### src/rtl/cpu_pkg.sv
// Shared CPU definitions: fetch FSM encoding, opcode values, instruction field
// positions and the next-PC select codes used by the fetch path.
package cpu_pkg;

   localparam logic [1:0] ST_IDLE  = 2'd0;
   localparam logic [1:0] ST_WAIT  = 2'd1;
   localparam logic [1:0] ST_READY = 2'd2;
   localparam logic [1:0] ST_HALT  = 2'd3;

   localparam logic [3:0] OP_NOOP = 4'd0;
   localparam logic [3:0] OP_LOD  = 4'd1;
   localparam logic [3:0] OP_STR  = 4'd2;
   localparam logic [3:0] OP_BRA  = 4'd4;
   localparam logic [3:0] OP_BRR  = 4'd5;
   localparam logic [3:0] OP_BNE  = 4'd6;
   localparam logic [3:0] OP_ALU  = 4'd8;
   localparam logic [3:0] OP_HLT  = 4'd15;

   localparam int OPC_MSB = 31;
   localparam int OPC_LSB = 28;
   localparam int MM_MSB  = 27;
   localparam int MM_LSB  = 24;
   localparam int IMM_MSB = 15;
   localparam int IMM_LSB = 0;

   localparam logic [1:0] PCN_INC = 2'd0;
   localparam logic [1:0] PCN_ABS = 2'd1;
   localparam logic [1:0] PCN_REL = 2'd2;

   function automatic logic is_halt(input logic [3:0] opcode);
      return (opcode == OP_HLT);
   endfunction

endpackage

### src/rtl/fetch_pc_next.sv
// Combinational next-PC selection: sequential increment, absolute branch
// (zero-extended immediate) or PC-relative branch (sign-extended immediate).
module fetch_pc_next
   import cpu_pkg::*;
#(
   parameter int ADDR_W = 16
) (
   input  logic [1:0]        i_sel,
   input  logic [ADDR_W-1:0] i_pc,
   input  logic [ADDR_W-1:0] i_cur_pc,
   input  logic [15:0]       i_imm,
   output logic [ADDR_W-1:0] o_next_pc
);

   logic [ADDR_W-1:0] w_one;
   logic [ADDR_W-1:0] w_imm_zx;
   logic [ADDR_W-1:0] w_imm_sx;

   assign w_one    = ADDR_W'(1);
   assign w_imm_zx = ADDR_W'(i_imm);
   assign w_imm_sx = ADDR_W'($signed(i_imm));

   // All three sums wrap naturally at the address width.
   always_comb begin
      o_next_pc = i_pc + w_one;
      case (i_sel)
         PCN_ABS: o_next_pc = w_imm_zx;
         PCN_REL: o_next_pc = i_cur_pc + w_imm_sx;
         default: o_next_pc = i_pc + w_one;
      endcase
   end

endmodule

### src/rtl/fetch_unit.sv
// Instruction fetch unit: issues one instruction-memory read per PC_WRITE,
// captures the returned word, exposes decoded fields and handles branches/halt.
module fetch_unit
   import cpu_pkg::*;
#(
   parameter int ADDR_W = 16,
   parameter int DATA_W = 32
) (
   input  logic              i_clk,
   input  logic              i_rst_f,
   input  logic              i_pc_rst,
   input  logic              i_pc_write,
   input  logic              i_pc_sel,
   input  logic              i_br_sel,
   output logic              o_imem_req,
   output logic [ADDR_W-1:0] o_imem_addr,
   input  logic [DATA_W-1:0] i_imem_rdata,
   input  logic              i_imem_valid,
   output logic [DATA_W-1:0] o_instr,
   output logic [3:0]        o_opcode,
   output logic [3:0]        o_mm,
   output logic [15:0]       o_imm,
   output logic [ADDR_W-1:0] o_pc,
   output logic [ADDR_W-1:0] o_cur_pc,
   output logic              o_ir_valid,
   output logic              o_halted
);

   logic [1:0]        r_state;
   logic [ADDR_W-1:0] r_pc;
   logic [ADDR_W-1:0] r_cur_pc;
   logic [DATA_W-1:0] r_instr;
   logic              r_imem_req;
   logic [ADDR_W-1:0] r_imem_addr;
   logic              r_ir_valid;
   logic              r_halted;

   logic              w_take_branch;
   logic              w_launch;
   logic [1:0]        w_pcn_sel;
   logic [ADDR_W-1:0] w_next_pc;

   // A branch request wins over a simultaneous fetch launch; launch needs PC_SEL low.
   assign w_take_branch = (r_state == ST_READY) && i_pc_sel;
   assign w_launch      = ((r_state == ST_IDLE) || (r_state == ST_READY)) &&
                          i_pc_write && !i_pc_sel;
   assign w_pcn_sel     = w_take_branch ? (i_br_sel ? PCN_ABS : PCN_REL) : PCN_INC;

   fetch_pc_next #(
      .ADDR_W (ADDR_W)
   ) u_pc_next (
      .i_sel     (w_pcn_sel),
      .i_pc      (r_pc),
      .i_cur_pc  (r_cur_pc),
      .i_imm     (r_instr[IMM_MSB:IMM_LSB]),
      .o_next_pc (w_next_pc)
   );

   always_ff @(posedge i_clk or negedge i_rst_f) begin
      if (!i_rst_f) begin
         r_state     <= ST_IDLE;
         r_pc        <= '0;
         r_cur_pc    <= '0;
         r_instr     <= '0;
         r_imem_req  <= 1'b0;
         r_imem_addr <= '0;
         r_ir_valid  <= 1'b0;
         r_halted    <= 1'b0;
      end else if (i_pc_rst && (r_state != ST_HALT)) begin
         // Abandons any outstanding read; a late VALID is then ignored in IDLE.
         r_state    <= ST_IDLE;
         r_pc       <= '0;
         r_cur_pc   <= '0;
         r_imem_req <= 1'b0;
         r_ir_valid <= 1'b0;
      end else begin
         case (r_state)
            ST_IDLE, ST_READY: begin
               if (w_take_branch) begin
                  r_pc <= w_next_pc;
               end else if (w_launch) begin
                  r_imem_req  <= 1'b1;
                  r_imem_addr <= r_pc;
                  r_state     <= ST_WAIT;
               end
            end
            ST_WAIT: begin
               if (i_imem_valid) begin
                  r_instr    <= i_imem_rdata;
                  r_cur_pc   <= r_pc;
                  r_pc       <= w_next_pc;
                  r_imem_req <= 1'b0;
                  r_ir_valid <= 1'b1;
                  if (is_halt(i_imem_rdata[OPC_MSB:OPC_LSB])) begin
                     r_state  <= ST_HALT;
                     r_halted <= 1'b1;
                  end else begin
                     r_state <= ST_READY;
                  end
               end
            end
            default: begin
            end
         endcase
      end
   end

   assign o_imem_req  = r_imem_req;
   assign o_imem_addr = r_imem_addr;
   assign o_instr     = r_instr;
   assign o_opcode    = r_instr[OPC_MSB:OPC_LSB];
   assign o_mm        = r_instr[MM_MSB:MM_LSB];
   assign o_imm       = r_instr[IMM_MSB:IMM_LSB];
   assign o_pc        = r_pc;
   assign o_cur_pc    = r_cur_pc;
   assign o_ir_valid  = r_ir_valid;
   assign o_halted    = r_halted;

endmodule
### config.mk
export PLATFORM = ihp-sg13g2
export DESIGN_NAME = fetch_unit
export DESIGN_NICKNAME = d
export VERILOG_FILES = /design/src/rtl/cpu_pkg.sv /design/src/rtl/fetch_pc_next.sv /design/src/rtl/fetch_unit.sv
export SDC_FILE = /design/constraint.sdc
export NUM_CORES = 1
export LEC_CHECK = 0
export BUFFER_PORTS_ARGS = -buffer_cell sg13g2_buf_2
export CAP_MARGIN = 20
export CORE_ASPECT_RATIO = 1.75
export CORE_MARGIN = 20
export CORE_UTILIZATION = 50
export CTS_BUF_LIST = sg13g2_buf_2
export CTS_CLUSTER_DIAMETER = 60
export DETAILED_ROUTE_END_ITERATION = 7
export GPL_ROUTABILITY_DRIVEN = 1
export PLACE_DENSITY = 0.76
export SLEW_MARGIN = 20
export SYNTH_ARGS = -nofsm -noshare
export SYNTH_HDL_FRONTEND = slang
export SYNTH_SLANG_ARGS = --single-unit
### constraint.sdc
create_clock -name i_clk -period 5.1 [get_ports i_clk]
set_input_delay 1.02 -clock i_clk [delete_from_list [all_inputs] [get_ports i_clk]]
set_output_delay 1.02 -clock i_clk [all_outputs]
set_load 0.02 [all_outputs]
### ihp-sg13g2_excerpts/config.mk
# Some lines of ihp-sg13g2/config.mk
# The design's config.mk overrides what is set with ?=.
export DONT_USE_CELLS += \
sg13g2_lgcp_1 \
sg13g2_sighold \
sg13g2_slgcp_1 \
sg13g2_dfrbp_2
export IO_PLACER_V ?= Metal2
export IO_PLACER_H ?= Metal3
export CORE_MARGIN ?= 17.5
export PLACE_DENSITY ?= 0.65
export MIN_ROUTING_LAYER    ?= Metal2
export MAX_ROUTING_LAYER    ?= Metal5
### ihp-sg13g2_excerpts/tech.lef
# Some lines of ihp-sg13g2/lef/sg13g2_tech.lef
LAYER Metal2
  TYPE ROUTING ;
  DIRECTION VERTICAL ;
  PITCH 0.48 ;
  WIDTH 0.20 ;
END Metal2
LAYER Metal3
  TYPE ROUTING ;
  DIRECTION HORIZONTAL ;
  PITCH 0.42 ;
  WIDTH 0.20 ;
END Metal3
LAYER Metal4
  TYPE ROUTING ;
  DIRECTION VERTICAL ;
  PITCH 0.48 ;
  WIDTH 0.20 ;
END Metal4
LAYER Metal5
  TYPE ROUTING ;
  DIRECTION HORIZONTAL ;
  PITCH 0.42 ;
  WIDTH 0.20 ;
END Metal5
# Some lines of ihp-sg13g2/lef/sg13g2_stdcell.lef
SITE CoreSite
  CLASS CORE ;
  SIZE 0.48 BY 3.78 ;
END CoreSite
### ihp-sg13g2_excerpts/setRC.tcl
# Some lines of ihp-sg13g2/setRC.tcl
# Resistance in kohm and capacitance in pF, per um of wire. Final timing uses extracted values instead.
set_layer_rc -layer Metal2 -resistance 2.53519E-03 -capacitance 1.69121E-04
set_layer_rc -layer Metal3 -resistance 1.54329E-03 -capacitance 1.82832E-04
set_layer_rc -layer Metal4 -resistance 6.31424E-04 -capacitance 1.66454E-04
set_layer_rc -layer Metal5 -resistance 6.84051E-04 -capacitance 8.57431E-05
set_wire_rc -signal -resistance 2.07259E-03 -capacitance 1.73072E-04
set_wire_rc -clock -resistance 2.48603E-03 -capacitance 1.44812E-04
### ihp-sg13g2_excerpts/cells.lib
/* Parts of the Liberty data used for synthesis and timing (excerpt, values as in the source). It
   holds, for a selection of cell families, the type with the most instances after synthesis (run
   1). Some cells of the worst setup path after layout (run 1) are included. Some of that path's
   arcs have their delay table, in full. Where several tables fit an arc's edges, the slowest sets
   its delay; tables that set no delay on this path are left out. The other tables are samples, cut
   to their first index points. Other cells, attributes and tables are omitted. */
/* ihp-sg13g2/lib/sg13g2_stdcell_typ_1p20V_25C.lib */
library (sg13g2_stdcell_typ_1p20V_25C) {
  delay_model : table_lookup;
  capacitive_load_unit (1,pf);
  leakage_power_unit : "1pW";
  time_unit : "1ns";
  voltage_unit : "1V";
  input_threshold_pct_fall : 50;
  input_threshold_pct_rise : 50;
  nom_temperature : 25;
  nom_voltage : 1.2;
  output_threshold_pct_fall : 50;
  output_threshold_pct_rise : 50;
  slew_lower_threshold_pct_fall : 20;
  slew_lower_threshold_pct_rise : 20;
  slew_upper_threshold_pct_fall : 80;
  slew_upper_threshold_pct_rise : 80;
  operating_conditions (sg13g2_stdcell_typ_1p20V_25C) {
    process : 1;
    temperature : 25;
    voltage : 1.2;
  }
  lu_table_template (TIMING_DELAY_7x7ds1) {
    variable_1 : input_net_transition;
    variable_2 : total_output_net_capacitance;
  }
  power_lut_template (passive_POWER_7x1ds1) {
    variable_1 : input_transition_time;
  }
  cell (sg13g2_buf_1) {
    area : 7.2576;
    cell_leakage_power : 110.317;
    pin (X) {
      direction : "output";
      function : "A";
    }
    pin (A) {
      direction : "input";
      capacitance : 0.00226339;
    }
  }
  cell (sg13g2_dfrbpq_1) {
    area : 48.9888;
    cell_leakage_power : 510.516;
    pin (Q) {
      direction : "output";
      function : "IQ";
    }
    pin (CLK) {
      direction : "input";
      capacitance : 0.00276968;
      internal_power () {
        rise_power (passive_POWER_7x1ds1) {
          index_1 ("0.0186, 0.0966, 0.174");
          values ( \
            "0.0110468, 0.0106605, 0.0106869" \
          );
        }
      }
    }
    pin (D) {
      direction : "input";
      capacitance : 0.00141962;
    }
    pin (RESET_B) {
      direction : "input";
      capacitance : 0.00508666;
    }
    ff (IQ,IQN) {
      clear : "RESET_B'";
      clocked_on : "CLK";
      next_state : "D";
    }
  }
  cell (sg13g2_mux2_1) {
    area : 18.144;
    pin (X) {
      direction : "output";
      function : "(!S*A0)+(S*A1)";
      timing () {
        related_pin : "S";
        timing_sense : negative_unate;
        timing_type : combinational;
        when : "(A0 * !A1)";
        cell_fall (TIMING_DELAY_7x7ds1) {
          index_1 ("0.0186, 0.0966, 0.174, 0.3294, 0.6408, 1.263, 2.5074");
          index_2 ("0.001, 0.0234, 0.039, 0.0648, 0.108, 0.18, 0.3");
          values ( \
            "0.138607, 0.204684, 0.240811, 0.299048, 0.395457, 0.555442, 0.821987", \
            "0.171992, 0.237997, 0.274246, 0.332492, 0.428918, 0.58914, 0.855724", \
            "0.193266, 0.259153, 0.295551, 0.353757, 0.450214, 0.610351, 0.876965", \
            "0.223782, 0.289763, 0.326061, 0.384371, 0.480781, 0.640974, 0.90745", \
            "0.268417, 0.334422, 0.370815, 0.429111, 0.525507, 0.685743, 0.952196", \
            "0.330238, 0.396961, 0.433315, 0.491585, 0.588106, 0.748273, 1.01484", \
            "0.412935, 0.481315, 0.517845, 0.576458, 0.672935, 0.833431, 1.0999" \
          );
        }
      }
    }
    pin (A0) {
      direction : "input";
      capacitance : 0.00278055;
    }
    pin (A1) {
      direction : "input";
      capacitance : 0.00288461;
    }
    pin (S) {
      direction : "input";
      capacitance : 0.00505031;
    }
  }
  cell (sg13g2_nand2_1) {
    area : 7.2576;
    pin (Y) {
      direction : "output";
      function : "!(A*B)";
      timing () {
        related_pin : "A";
        timing_sense : negative_unate;
        timing_type : combinational;
        cell_fall (TIMING_DELAY_7x7ds1) {
          index_1 ("0.0186, 0.0966, 0.174, 0.3294, 0.6408, 1.263, 2.5074");
          index_2 ("0.001, 0.0234, 0.039, 0.0648, 0.108, 0.18, 0.3");
          values ( \
            "0.0301493, 0.124142, 0.187883, 0.29313, 0.469409, 0.762919, 1.25192", \
            "0.0529312, 0.165599, 0.230177, 0.335584, 0.511926, 0.805905, 1.2946", \
            "0.0657727, 0.201198, 0.27019, 0.377409, 0.55381, 0.84744, 1.33675", \
            "0.083334, 0.257155, 0.338092, 0.455491, 0.636576, 0.930417, 1.41947", \
            "0.108238, 0.339725, 0.442995, 0.58445, 0.789091, 1.09727, 1.58804", \
            "0.142924, 0.458353, 0.594399, 0.778627, 1.03151, 1.38982, 1.91688", \
            "0.191579, 0.617376, 0.80621, 1.05328, 1.38733, 1.84044, 2.47157" \
          );
        }
      }
    }
    pin (A) {
      direction : "input";
      capacitance : 0.00288593;
    }
    pin (B) {
      direction : "input";
      capacitance : 0.00297812;
    }
  }
  cell (sg13g2_nor2_1) {
    area : 7.2576;
    cell_leakage_power : 82.9235;
    pin (Y) {
      direction : "output";
      function : "!(A+B)";
      timing () {
        related_pin : "B";
        timing_sense : negative_unate;
        timing_type : combinational;
        cell_rise (TIMING_DELAY_7x7ds1) {
          index_1 ("0.0186, 0.0966, 0.174, 0.3294, 0.6408, 1.263, 2.5074");
          index_2 ("0.001, 0.0234, 0.039, 0.0648, 0.108, 0.18, 0.3");
          values ( \
            "0.0354437, 0.167884, 0.257977, 0.406183, 0.654438, 1.06774, 1.75696", \
            "0.0583183, 0.203188, 0.293381, 0.442158, 0.690831, 1.10461, 1.79402", \
            "0.0706742, 0.236449, 0.327929, 0.476635, 0.725244, 1.14, 1.82824", \
            "0.0875366, 0.294866, 0.395804, 0.54924, 0.798443, 1.21217, 1.90141", \
            "0.110238, 0.382659, 0.507416, 0.682432, 0.944948, 1.36212, 2.05097", \
            "0.139966, 0.503209, 0.664244, 0.885028, 1.19355, 1.64636, 2.34522", \
            "0.178398, 0.659607, 0.878351, 1.16965, 1.5666, 2.11326, 2.89652" \
          );
        }
      }
    }
    pin (A) {
      direction : "input";
      capacitance : 0.00304068;
    }
    pin (B) {
      direction : "input";
      capacitance : 0.00291906;
    }
  }
}
# Use of the excerpt's cells after synthesis (run 1)
# synth_cells_by_type
cell	n	total_area_um2
dfrbpq_1	85	4164.0
buf_1	53	384.7
nor2_1	48	348.4
mux2_1	45	816.5
nand2_1	44	319.3
other types (28)	231	2383.4
total	506	8416.3

# Cell delays on the worst setup path of the routed design (run 1)
# With extracted wires. A load is pins plus wire; the timer also models wire resistance, so a delay can differ from the table's value at that load.
# layout_launch
path_type	in2reg
port_arrival_ns	1.0200
# layout_path_arcs
cell	pins	edges	wire_delay_in_ns	input_slew_ns	load_cap_pF	arc_delay_ns
buf_2	A->X	fall->fall	0.0001	0.0001	0.0094	0.0637
nand2_1	B->Y	fall->rise	0.0001	0.0264	0.0136	0.0659
or2_1	B->X	rise->rise	0.0001	0.0758	0.0256	0.1494
nand2_1	A->Y	rise->fall	0.0002	0.1102	0.0067	0.0849
nor2_1	B->Y	fall->rise	0.0000	0.0630	0.0441	0.3068
buf_1	A->X	rise->rise	0.0009	0.3708	0.0414	0.2586
buf_1	A->X	rise->rise	0.0006	0.1750	0.0281	0.1838
buf_1	A->X	rise->rise	0.0004	0.1210	0.0525	0.2369
mux2_1	S->X	rise->fall	0.0007	0.2185	0.0054	0.2149
# layout_capture
arrival_time_ns	2.5880
required_ns	5.3236
slack_ns	2.7355

==> flow_metrics.env, run 1 <==
export IMPL_outcome="finished with violations"
export IMPL_violations="fanout limit"
export IMPL_numCtsBuffers=17
export IMPL_clkPwrFrac_pct=11.6
export IMPL_criticalPathCategory="in2reg"
export IMPL_wl_metal4_um=347
export IMPL_min_from="o_halted"
export IMPL_slew_violations=0
export IMPL_cts_root_buffer="buf_2"
export IMPL_leakage_nw=466.1
export IMPL_insertion_delay_ns=0.35
export IMPL_ys_seq_area_share_pct=49.48
export IMPL_crit_required_ns=5.32
export IMPL_grt_pass1_wl_mm=28.32
export IMPL_yosys_warnings=1
export IMPL_postCtsSetupRepairBufs=0
export IMPL_tritoncts="built"
export IMPL_ys_ff_latch=85
export IMPL_antenna_found_initial=0
export IMPL_diodes=0
export IMPL_htree_num_levels=4
export IMPL_numClockSinks=85
export IMPL_fp_dieArea_um2=29220
export IMPL_track_usage_pct=8.778
export IMPL_crit_fanout=8
export IMPL_syn_avg_cell_area_um2=16.63
export IMPL_via_count=4004
export IMPL_pwr_share_seq_pct=62.0
export IMPL_place_congestion=0.5921
export IMPL_fmax_mhz=422.9
export IMPL_power_density_nw_per_um2=194.2
export IMPL_chipWidth_um=138.1
export IMPL_clkTransAtPathRegs_ns=0.06
export IMPL_wire_per_inst_um=29.06
export IMPL_first_pass_iters=4
export IMPL_postRouteAntennaNets=0
export IMPL_peakVddDrop_uv=1856
export IMPL_holdPathEnd="o_halted"
export IMPL_grt_pass1_vias=3930
export IMPL_start_kind="primary input"
export IMPL_setup_violations=0
export IMPL_syn_inst=506
export IMPL_internal_power_mw=1.347
export IMPL_switchingPower_mw=0.5270
export IMPL_rr_startpoint="o_cur_pc[7]"
export IMPL_tns_ns=0
export IMPL_core_um2=16290
export IMPL_layoutNonFillerInstCount=649
export IMPL_utilization_pct=59.28
export IMPL_ys_types=33
export IMPL_synth_top_cell_by_area="dfrbpq_1"
export IMPL_reg2reg_slack_ns=3.06
export IMPL_r2r_cells=10
export IMPL_ctsHoldBuffers=0
export IMPL_grt_max_degree=17
export IMPL_place_hpwl_mm=15.02
export IMPL_final_common_cell="buf_2"
export IMPL_placedCellCount=621
export IMPL_synth_top_cell_area_share_pct=49.48
export IMPL_mappedNetlistNets=545
export IMPL_drv_cap=0
export IMPL_area_growth_pct=14.70
export IMPL_min_period_over_period_pct=46.36
export IMPL_dr_wl_metal3_mm=7.935
export IMPL_drcViolationCount=0
export IMPL_regArea_um2=4164
export IMPL_hold_class="reg2reg"
export IMPL_fin_nets=679
export IMPL_final_hold_violation_count=0
export IMPL_wl_metal2_mm=10.58
export IMPL_cp_end_kind="flip-flop"
export IMPL_grt_overflow=0
export IMPL_port_buffer_count=145
export IMPL_cts_resized=0
export IMPL_n_tap_cell=0
export IMPL_drive_above_1_share_pct=25.89
export IMPL_drv_fanout=1
export IMPL_row_count=44
export IMPL_startpoint="i_pc_sel"
export IMPL_relSlewSlack_pct=85.16
export IMPL_vias_per_cell=6.169
export IMPL_min_path_cells=1
export IMPL_netlist_area_um2=8417
export IMPL_io_pins=146
export IMPL_first_iter_violations=229
export IMPL_grt_setup_unrepaired="no"
export IMPL_rr_endpoint="o_pc[15]"
export IMPL_combPwrFrac_pct=26.3
export IMPL_multi_input_area_um2=3611
export IMPL_min_period_ns=2.364
export IMPL_n_fill_cell=886
export IMPL_start_util_pct=51.68
export IMPL_cp_arrival_ns=2.59
export IMPL_power_switching_share_pct=28.11
export IMPL_worstMarginPinSlew_ns=0.3721
export IMPL_netlist_top_cells_area="dfrbpq_1 49%, mux2_1 9.7%, o21ai_1 4.6%, buf_1 4.6%, nor2_1 4.1%"
export IMPL_die_y_um=211.6
export IMPL_layout_common_cells="162 x buf_2, 85 x dfrbpq_1, 48 x nor2_1"
export IMPL_finClkSkew_ns=0.01110
export IMPL_cts_buffer_depth=2
export IMPL_drt_total_wl_mm=18.86
-- registers in the layout (all words and copies together), names as in the netlist --
name / flops
o_cur_pc: 16
o_imem_req: 1
o_ir_valid: 1
o_pc: 16
o_instr: 32
o_halted: 1
o_imem_addr: 16
r_state: 2
-- cells by family after synthesis --
kind of cell | count (synthesis) | share of synthesized area (%)
and+or+nand+nor | 167 | 17.01
AOI/OAI and AO/OA | 101 | 11.87
DFF | 85 | 49.48
buffers and inverters | 83 | 7.632
muxes | 45 | 9.701
xor gates and xnor gates | 25 | 4.312
-- power groups by stage --
| stage | clock network [mW] | logic [mW] | registers (mW) |
|---|---|---|---|
| 4_1_cts | 0.220 | 0.498 | 1.16 |
| 2_1_floorplan | 0 | 0.277 | 1.21 |
| 3_3_place_gp | 0 | 0.487 | 1.17 |
| 3_5_place_dp | 0 | 0.497 | 1.18 |
| 5_1_grt | 0.244 | 0.533 | 1.18 |
| 6_report | 0.218 | 0.493 | 1.16 |
-- how the worst max path moves through the flow --
stage	cells after the start	to	slack, ns
after global placement	9	o_instr[28]	2.47
after detailed placement	9	o_instr[31]	2.40
after CTS	9	o_instr[31]	2.78
final	9	o_instr[31]	2.74
after floorplan	8	o_instr[12]	2.96
after global routing	9	o_instr[31]	2.68
-- Yosys cell counts --
cell type and number:
nand3_1 12, a22oi_1 18, nor4_1 3, a21oi_1 28
and4_1 1, or2_1 6, mux2_1 45, and2_2 1
nand2b_1 5, nand4_1 4, a21oi_2 1, nand3b_1 2
and3_1 5, buf_1 53, buf_8 3, and2_1 10
xor2_1 10, nor2_2 2, o21ai_1 43, a221oi_1 3
and4_2 2, dfrbpq_1 85, inv_1 19, buf_2 6
a21o_1 8, or4_1 1, nand2_1 44, nor2_1 48
nor2b_1 5, nor3_1 12, or3_1 4, xnor2_1 15
buf_4 2
-- area by class of cell --
cell class / count / area share (%)
clock buffer: 17 / 1.597
clock inverter: 11 / 0.6202
inverter: 19 / 1.071
multi-input combinational: 338 / 37.40
sequential: 85 / 43.13
timing repair buffer: 179 / 16.18
-- layer usage --
metal,global-route usage (%),vias up,part of all wire (%)
Metal1,-,2035,-
Metal2,23.86,1877,56
Metal3,12.68,92,42
Metal4,0,0,1.8
Metal5,0,-,0
-- metrics by stage --
stage	hold WS (ns)	setup slack [ns]	area [µm²]	total power, mW
2_1_floorplan	0.3227	2.964	8417	1.484
3_3_place_gp	0.2738	2.471	9440	1.662
3_5_place_dp	0.2778	2.402	9440	1.677
4_1_cts	0.2955	2.782	9654	1.882
5_1_grt	0.3142	2.685	9654	1.953
6_report	0.2915	2.736	9654	1.875
-- critical path, cell delays in order --
cell,delay [ns]
buf_2,0.06
nand2_1,0.07
or2_1,0.15
nand2_1,0.08
nor2_1,0.31
buf_1,0.26
buf_1,0.18
buf_1,0.24
mux2_1,0.21
No activity file was read; power rests on OpenSTA's default activity.
==> run 2: changes to the inputs <==
ABC_AREA = 1   (was not set)
clock period = 2.2 ns   (was 5.1 ns; I/O delays follow)
==> run 2 against run 1 <==
The flow still finishes with violations (fanout limit). Sequential power rose by 130%. Worst hold slack lost 0.039 ns. Worst setup slack got worse by 2.5 ns. Largest power group unchanged. Register-to-register slack got worse by 2.8 ns. Critical path depth grew 13. Clock-buffer cell count stayed put. Die area is 2.6% lower. Synthesized area is 3.4% lower. Synthesized cell count rose by 6.3%. Critical path type is now reg2reg. Via count up 1.0%.
==> flow_metrics.env, run 2 <==
export IMPL_outcome="finished with violations"
export IMPL_violations="fanout limit"
export IMPL_drive_above_1_share_pct=28.57
export IMPL_start_kind="flip-flop"
export IMPL_clkTransAtPathRegs_ns=0.08
export IMPL_yosys_area_share_simple_pct=22.57
export IMPL_r2r_cells=22
export IMPL_first_iter_violations=167
export IMPL_pwr_share_seq_pct=62.2
export IMPL_critPathCapture="o_pc[14]"
export IMPL_fp_dieArea_um2=28470
export IMPL_ys_ff_latch=85
export IMPL_synthMuxAreaShare_pct=6.023
export IMPL_crit_required_ns=2.43
export IMPL_rr_startpoint="o_instr[0]"
export IMPL_clkPwrFrac_pct=12.0
export IMPL_diodes=0
export IMPL_min_period_ns=1.976
export IMPL_ys_types=25
export IMPL_synth_top_cell_by_area="dfrbpq_1"
export IMPL_drv_fanout=1
export IMPL_grt_overflow=0
export IMPL_place_hpwl_mm=14.86
export IMPL_grt_pass1_vias=4081
export IMPL_drv_cap=0
export IMPL_worstMarginPinSlew_ns=0.3099
export IMPL_startpoint="o_instr[0]"
export IMPL_numCtsBuffers=17
export IMPL_tns_ns=0
export IMPL_setup_violations=0
export IMPL_via_count=4044
export IMPL_chipWidth_um=136.4
export IMPL_syn_inst=538
export IMPL_htree_num_levels=4
export IMPL_final_hold_violation_count=0
export IMPL_synth_compound_area_share_pct=10.66
export IMPL_final_common_cell="buf_2"
export IMPL_drt_total_wl_mm=18.05
export IMPL_synth_xor_area_share_pct=1.606
export IMPL_reg2reg_slack_ns=0.22
export IMPL_grt_setup_unrepaired="no"
export IMPL_power_switching_share_pct=27.46
export IMPL_grt_pass1_wl_mm=27.50
export IMPL_netlist_top_cells_area="dfrbpq_1 51%, nand2_1 11%, o21ai_1 6.7%, mux2_1 6.0%, nand3_1 3.7%"
export IMPL_start_util_pct=52.13
export IMPL_core_um2=15600
export IMPL_synthTopCellsByCount="118 x nand2_1, 85 x dfrbpq_1, 60 x o21ai_1"
export IMPL_numClockSinks=85
export IMPL_slew_violations=0
export IMPL_syn_avg_cell_area_um2=15.12
export IMPL_synthFlopType="dfrbpq_1"
export IMPL_area_growth_pct=19.03
export IMPL_finClkSkew_ns=0.01755
export IMPL_ctsHoldBuffers=0
export IMPL_fin_nets=744
export IMPL_first_pass_iters=4
export IMPL_n_tap_cell=0
export IMPL_antenna_found_initial=0
export IMPL_min_path_cells=3
export IMPL_die_y_um=208.7
export IMPL_row_count=43
export IMPL_port_buffer_count=145
export IMPL_hold_class="in2reg"
export IMPL_leakage_nw=415.0
export IMPL_cp_arrival_ns=2.21
export IMPL_crit_fanout=6
export IMPL_relSlewSlack_pct=87.64
export IMPL_synth_comb_area_leader="simple AND/OR/NAND/NOR gates"
export IMPL_vias_per_cell=5.664
export IMPL_grt_max_degree=17
export IMPL_mappedNetlistNets=577
export IMPL_layout_common_cells="165 x buf_2, 118 x nand2_1, 85 x dfrbpq_1"
export IMPL_synthMostInstantiatedCell="nand2_1"
export IMPL_criticalPathCategory="reg2reg"
export IMPL_drcViolationCount=0
export IMPL_internal_power_mw=3.060
export IMPL_cts_root_buffer="buf_2"
export IMPL_peakVddDrop_uv=4357
export IMPL_insertion_delay_ns=0.36
export IMPL_netlist_area_um2=8134
export IMPL_synth_top_cell_area_share_pct=51.20
export IMPL_min_period_over_period_pct=89.80
export IMPL_postCtsSetupRepairBufs=0
export IMPL_fmax_mhz=506.2
export IMPL_wire_per_inst_um=25.28
export IMPL_cp_end_kind="flip-flop"
export IMPL_cts_buffer_depth=2
export IMPL_tritoncts="built"
export IMPL_power_density_nw_per_um2=435.7
export IMPL_cts_resized=0
export IMPL_io_pins=146
export IMPL_rr_endpoint="o_pc[14]"
export IMPL_postRouteAntennaNets=0
export IMPL_yosys_warnings=1
export IMPL_largest_reg_flops=32
export IMPL_switchingPower_mw=1.159
export IMPL_place_congestion=0.5909
export IMPL_hold_ws_ns=0.2525
export IMPL_ys_seq_area_share_pct=51.20
export IMPL_combPwrFrac_pct=25.9
export IMPL_track_usage_pct=8.983
run 2: area by class of cell:
class,count,area (µm²)
clock inverter,11,59.88
fill,871,5922
clock buffer,17,154.2
timing repair buffer,187,1626
multi-input combinational,354,3324
inverter,60,353.8
sequential,85,4164
run 2: through the flow:
| step | worst slack (ns) | utilization (%) | std cells | instance area [µm²] | power (mW) |
|---|---|---|---|---|---|
| after CTS | 0.2769 | 62.05 | 714 | 9682 | 4.249 |
| after global routing | 0.03932 | 62.05 | 714 | 9682 | 4.408 |
| after floorplan | 0.4404 | - | 538 | 8134 | 3.301 |
| after global placement | 0.3537 | 60.67 | 686 | 9468 | 3.736 |
| final | 0.2243 | 62.05 | 714 | 9682 | 4.218 |
| after detailed placement | 0.2991 | 60.67 | 686 | 9468 | 3.769 |
run 2: worst max-delay path, stage by stage (launching register included):
cell      delay, ns
dfrbpq_1       0.26
nand2_2        0.09
o21ai_1        0.15
nand2_2        0.08
nand2_2        0.05
nand2_2        0.07
nand3_1        0.06
nand3_1        0.13
nand2_1        0.07
nand2b_2       0.06
nand2b_1       0.06
nand3_1        0.14
nand2_1        0.08
nand2_1        0.06
nand2b_1       0.07
nand2_2        0.06
nand2b_2       0.04
nand2_1        0.05
nand2_1        0.04
nand3_1        0.09
nand2_1        0.05
nand2_1        0.05
nand2_1        0.04
run 2: how the worst min path moves through the flow:
stage,startpoint,slack (ns),end
after floorplan,r_state[1],0.31,r_state[1]
after global placement,o_halted,0.28,o_halted
after detailed placement,o_halted,0.28,o_halted
after CTS,i_imem_rdata[13],0.24,o_instr[13]
after global routing,i_imem_rdata[9],0.19,o_instr[9]
final,i_imem_rdata[13],0.25,o_instr[13]
run 2: power groups by stage:
| stage | Sequential, mW | Clock (mW) | Combinational [mW] |
|---|---|---|---|
| after floorplan | 2.77 | 0 | 0.527 |
| after global placement | 2.66 | 0 | 1.08 |
| after detailed placement | 2.66 | 0 | 1.11 |
| after CTS | 2.63 | 0.517 | 1.10 |
| after global routing | 2.65 | 0.570 | 1.19 |
| final | 2.62 | 0.504 | 1.09 |
run 2: logic make-up after synthesis:
logic type             after synthesis
AND/OR/NAND/NOR                    225
multiplexers                        27
AO/OA/AOI/OAI                       93
flip-flops                          85
XOR/XNOR                             9
buffers and inverters               99
run 2: metal layers:
metal | global-route usage (%) | vias up | wire [µm]
Metal2 | 24.07 | 1825 | 9905
Metal4 | 0.08236 | 0 | 670
Metal5 | 0 | - | 0
Metal3 | 13.01 | 98 | 7472
Metal1 | - | 2121 | -
==> run 3: changes to the inputs <==
CORE_UTILIZATION = 45   (was 50)
PLACE_DENSITY = 0.69   (was 0.76)
==> run 3 against run 2 <==
The run still ends with fanout limit unresolved. Flip-flop and latch count unchanged. Register-to-register slack improved by 0.05 ns. Sequential power hardly changed. Combinational power is essentially flat. Worst setup slack better by 0.054 ns. Clock skew rose by 0.0039 ns. Cell area barely moved. Critical endpoint is now o_pc[15]. Highest routed layer unchanged.
==> flow_metrics.env, run 3 (synthesized netlist as in run 2, its figures left out) <==
export IMPL_start_util_pct=46.19
export IMPL_largest_reg_flops=32
export IMPL_final_common_cell="buf_2"
export IMPL_insertion_delay_ns=0.36
export IMPL_row_count=46
export IMPL_worstMarginPinSlew_ns=0.3877
export IMPL_numCtsBuffers=17
export IMPL_drt_total_wl_mm=19.03
export IMPL_wl_metal4_um=623
export IMPL_postCtsSetupRepairBufs=0
export IMPL_antenna_found_initial=0
export IMPL_criticalPathCategory="reg2reg"
export IMPL_tritoncts="built"
export IMPL_regArea_um2=4164
export IMPL_stdcell_area_um2=9680
export IMPL_tns_ns=0
export IMPL_clkPwrFrac_pct=12.1
export IMPL_outcome="finished with violations"
export IMPL_numClockSinks=85
export IMPL_multi_input_area_um2=3324
export IMPL_area_growth_pct=19.01
export IMPL_grt_max_degree=17
export IMPL_violations="fanout limit"
export IMPL_cp_arrival_ns=2.16
export IMPL_grt_setup_unrepaired="no"
export IMPL_io_pins=146
export IMPL_via_count=4046
export IMPL_pwr_share_seq_pct=62.1
export IMPL_hold_class="in2reg"
export IMPL_relSlewSlack_pct=84.54
export IMPL_peakVddDrop_uv=4367
export IMPL_htree_num_levels=4
export IMPL_hold_ws_ns=0.2609
export IMPL_fmax_mhz=520.4
export IMPL_slew_violations=0
export IMPL_combPwrFrac_pct=25.8
export IMPL_power_density_nw_per_um2=436.6
export IMPL_placed_area_um2=9466
export IMPL_n_tap_cell=0
export IMPL_place_congestion=0.5890
export IMPL_preCtsSetupSlack_ns=0.3129
export IMPL_grt_overflow=0
export IMPL_finClkSkew_ns=0.02143
export IMPL_min_period_over_period_pct=87.34
export IMPL_die_y_um=217.9
export IMPL_power_mw=4.226
export IMPL_final_hold_violation_count=0
export IMPL_cts_resized=0
export IMPL_rr_startpoint="o_instr[0]"
export IMPL_cts_buffer_depth=2
export IMPL_switchingPower_mw=1.168
export IMPL_drive_above_1_share_pct=28.43
export IMPL_wl_metal2_mm=10.38
export IMPL_fp_dieArea_um2=30850
export IMPL_layout_common_cells="164 x buf_2, 118 x nand2_1, 85 x dfrbpq_1"
export IMPL_min_period_ns=1.922
export IMPL_ctsHoldBuffers=0
export IMPL_placedCellCount=686
export IMPL_start_kind="flip-flop"
export IMPL_internal_power_mw=3.058
export IMPL_drcViolationCount=0
export IMPL_n_fill_cell=1059
export IMPL_min_from="i_imem_rdata[5]"
export IMPL_utilization_pct=54.97
export IMPL_crit_required_ns=2.44
export IMPL_rr_endpoint="o_pc[15]"
export IMPL_r2r_cells=21
export IMPL_layout_setup_ws_ns=0.2784
export IMPL_track_usage_pct=8.582
export IMPL_chipWidth_um=141.6
export IMPL_cts_root_buffer="buf_2"
export IMPL_diodes=0
export IMPL_drv_fanout=1
export IMPL_crit_fanout=6
export IMPL_layoutNonFillerInstCount=714
export IMPL_reg2reg_slack_ns=0.28
export IMPL_first_pass_iters=4
export IMPL_cp_end_kind="flip-flop"
export IMPL_dr_wl_metal3_mm=8.025
export IMPL_wire_per_inst_um=26.65
export IMPL_leakage_nw=532.5
export IMPL_grt_pass1_vias=4110
export IMPL_power_switching_share_pct=27.63
export IMPL_first_iter_violations=229
export IMPL_vias_per_cell=5.667
export IMPL_port_buffer_count=145
export IMPL_clkTransAtPathRegs_ns=0.08
export IMPL_startpoint="o_instr[0]"
export IMPL_postRouteAntennaNets=0
export IMPL_critPathCapture="o_pc[15]"
export IMPL_grt_pass1_wl_mm=28.71
export IMPL_core_um2=17610
export IMPL_fin_nets=744
export IMPL_setup_violations=0
export IMPL_place_hpwl_mm=15.58
export IMPL_drv_cap=0
-- run 3: final cells by class --
cell class / instances / area share, %
clock inverter: 11 / 0.6186
timing repair buffer: 187 / 16.78
multi-input combinational: 354 / 34.34
clock buffer: 17 / 1.593
sequential: 85 / 43.02
inverter: 60 / 3.655
-- run 3: how the worst min path moves through the flow --
stage | end | slack, ns | depth (start not counted)
2_1_floorplan | r_state[1] | 0.31 | 2
3_3_place_gp | o_halted | 0.27 | 1
3_5_place_dp | o_imem_addr[8] | 0.28 | 2
4_1_cts | o_instr[5] | 0.23 | 3
5_1_grt | o_instr[5] | 0.20 | 3
6_report | o_instr[5] | 0.26 | 3
-- run 3: power groups by stage --
stage                     clock network, mW  registers, mW  logic (mW)
final                                 0.513           2.62        1.09
after global routing                  0.595           2.65        1.18
after CTS                             0.530           2.63        1.11
after detailed placement                  0           2.66        1.11
after global placement                    0           2.65        1.09
after floorplan                           0           2.77       0.527
-- run 3: critical path, stage by stage (launching register included) --
cell	delay (ns)
dfrbpq_1	0.26
nand2_2	0.08
o21ai_1	0.17
nand2_2	0.09
nand2_2	0.05
nand2_2	0.06
nand3_1	0.06
nand3_1	0.13
nand2_1	0.08
nand3_1	0.15
nand2_1	0.06
nand3_1	0.08
nand2_1	0.07
nand3_1	0.09
nand2_2	0.06
nand2_2	0.05
nand2_1	0.04
nand2_1	0.05
nand3_1	0.04
nand2_1	0.05
nand2_1	0.04
nand2_2	0.05
-- run 3: routing by layer --
metal	vias up	share of wire, %	GRT usage (%)
Metal5	-	0	0
Metal4	0	3.3	0
Metal1	2118	-	-
Metal3	97	42	12.68
Metal2	1831	55	22.74
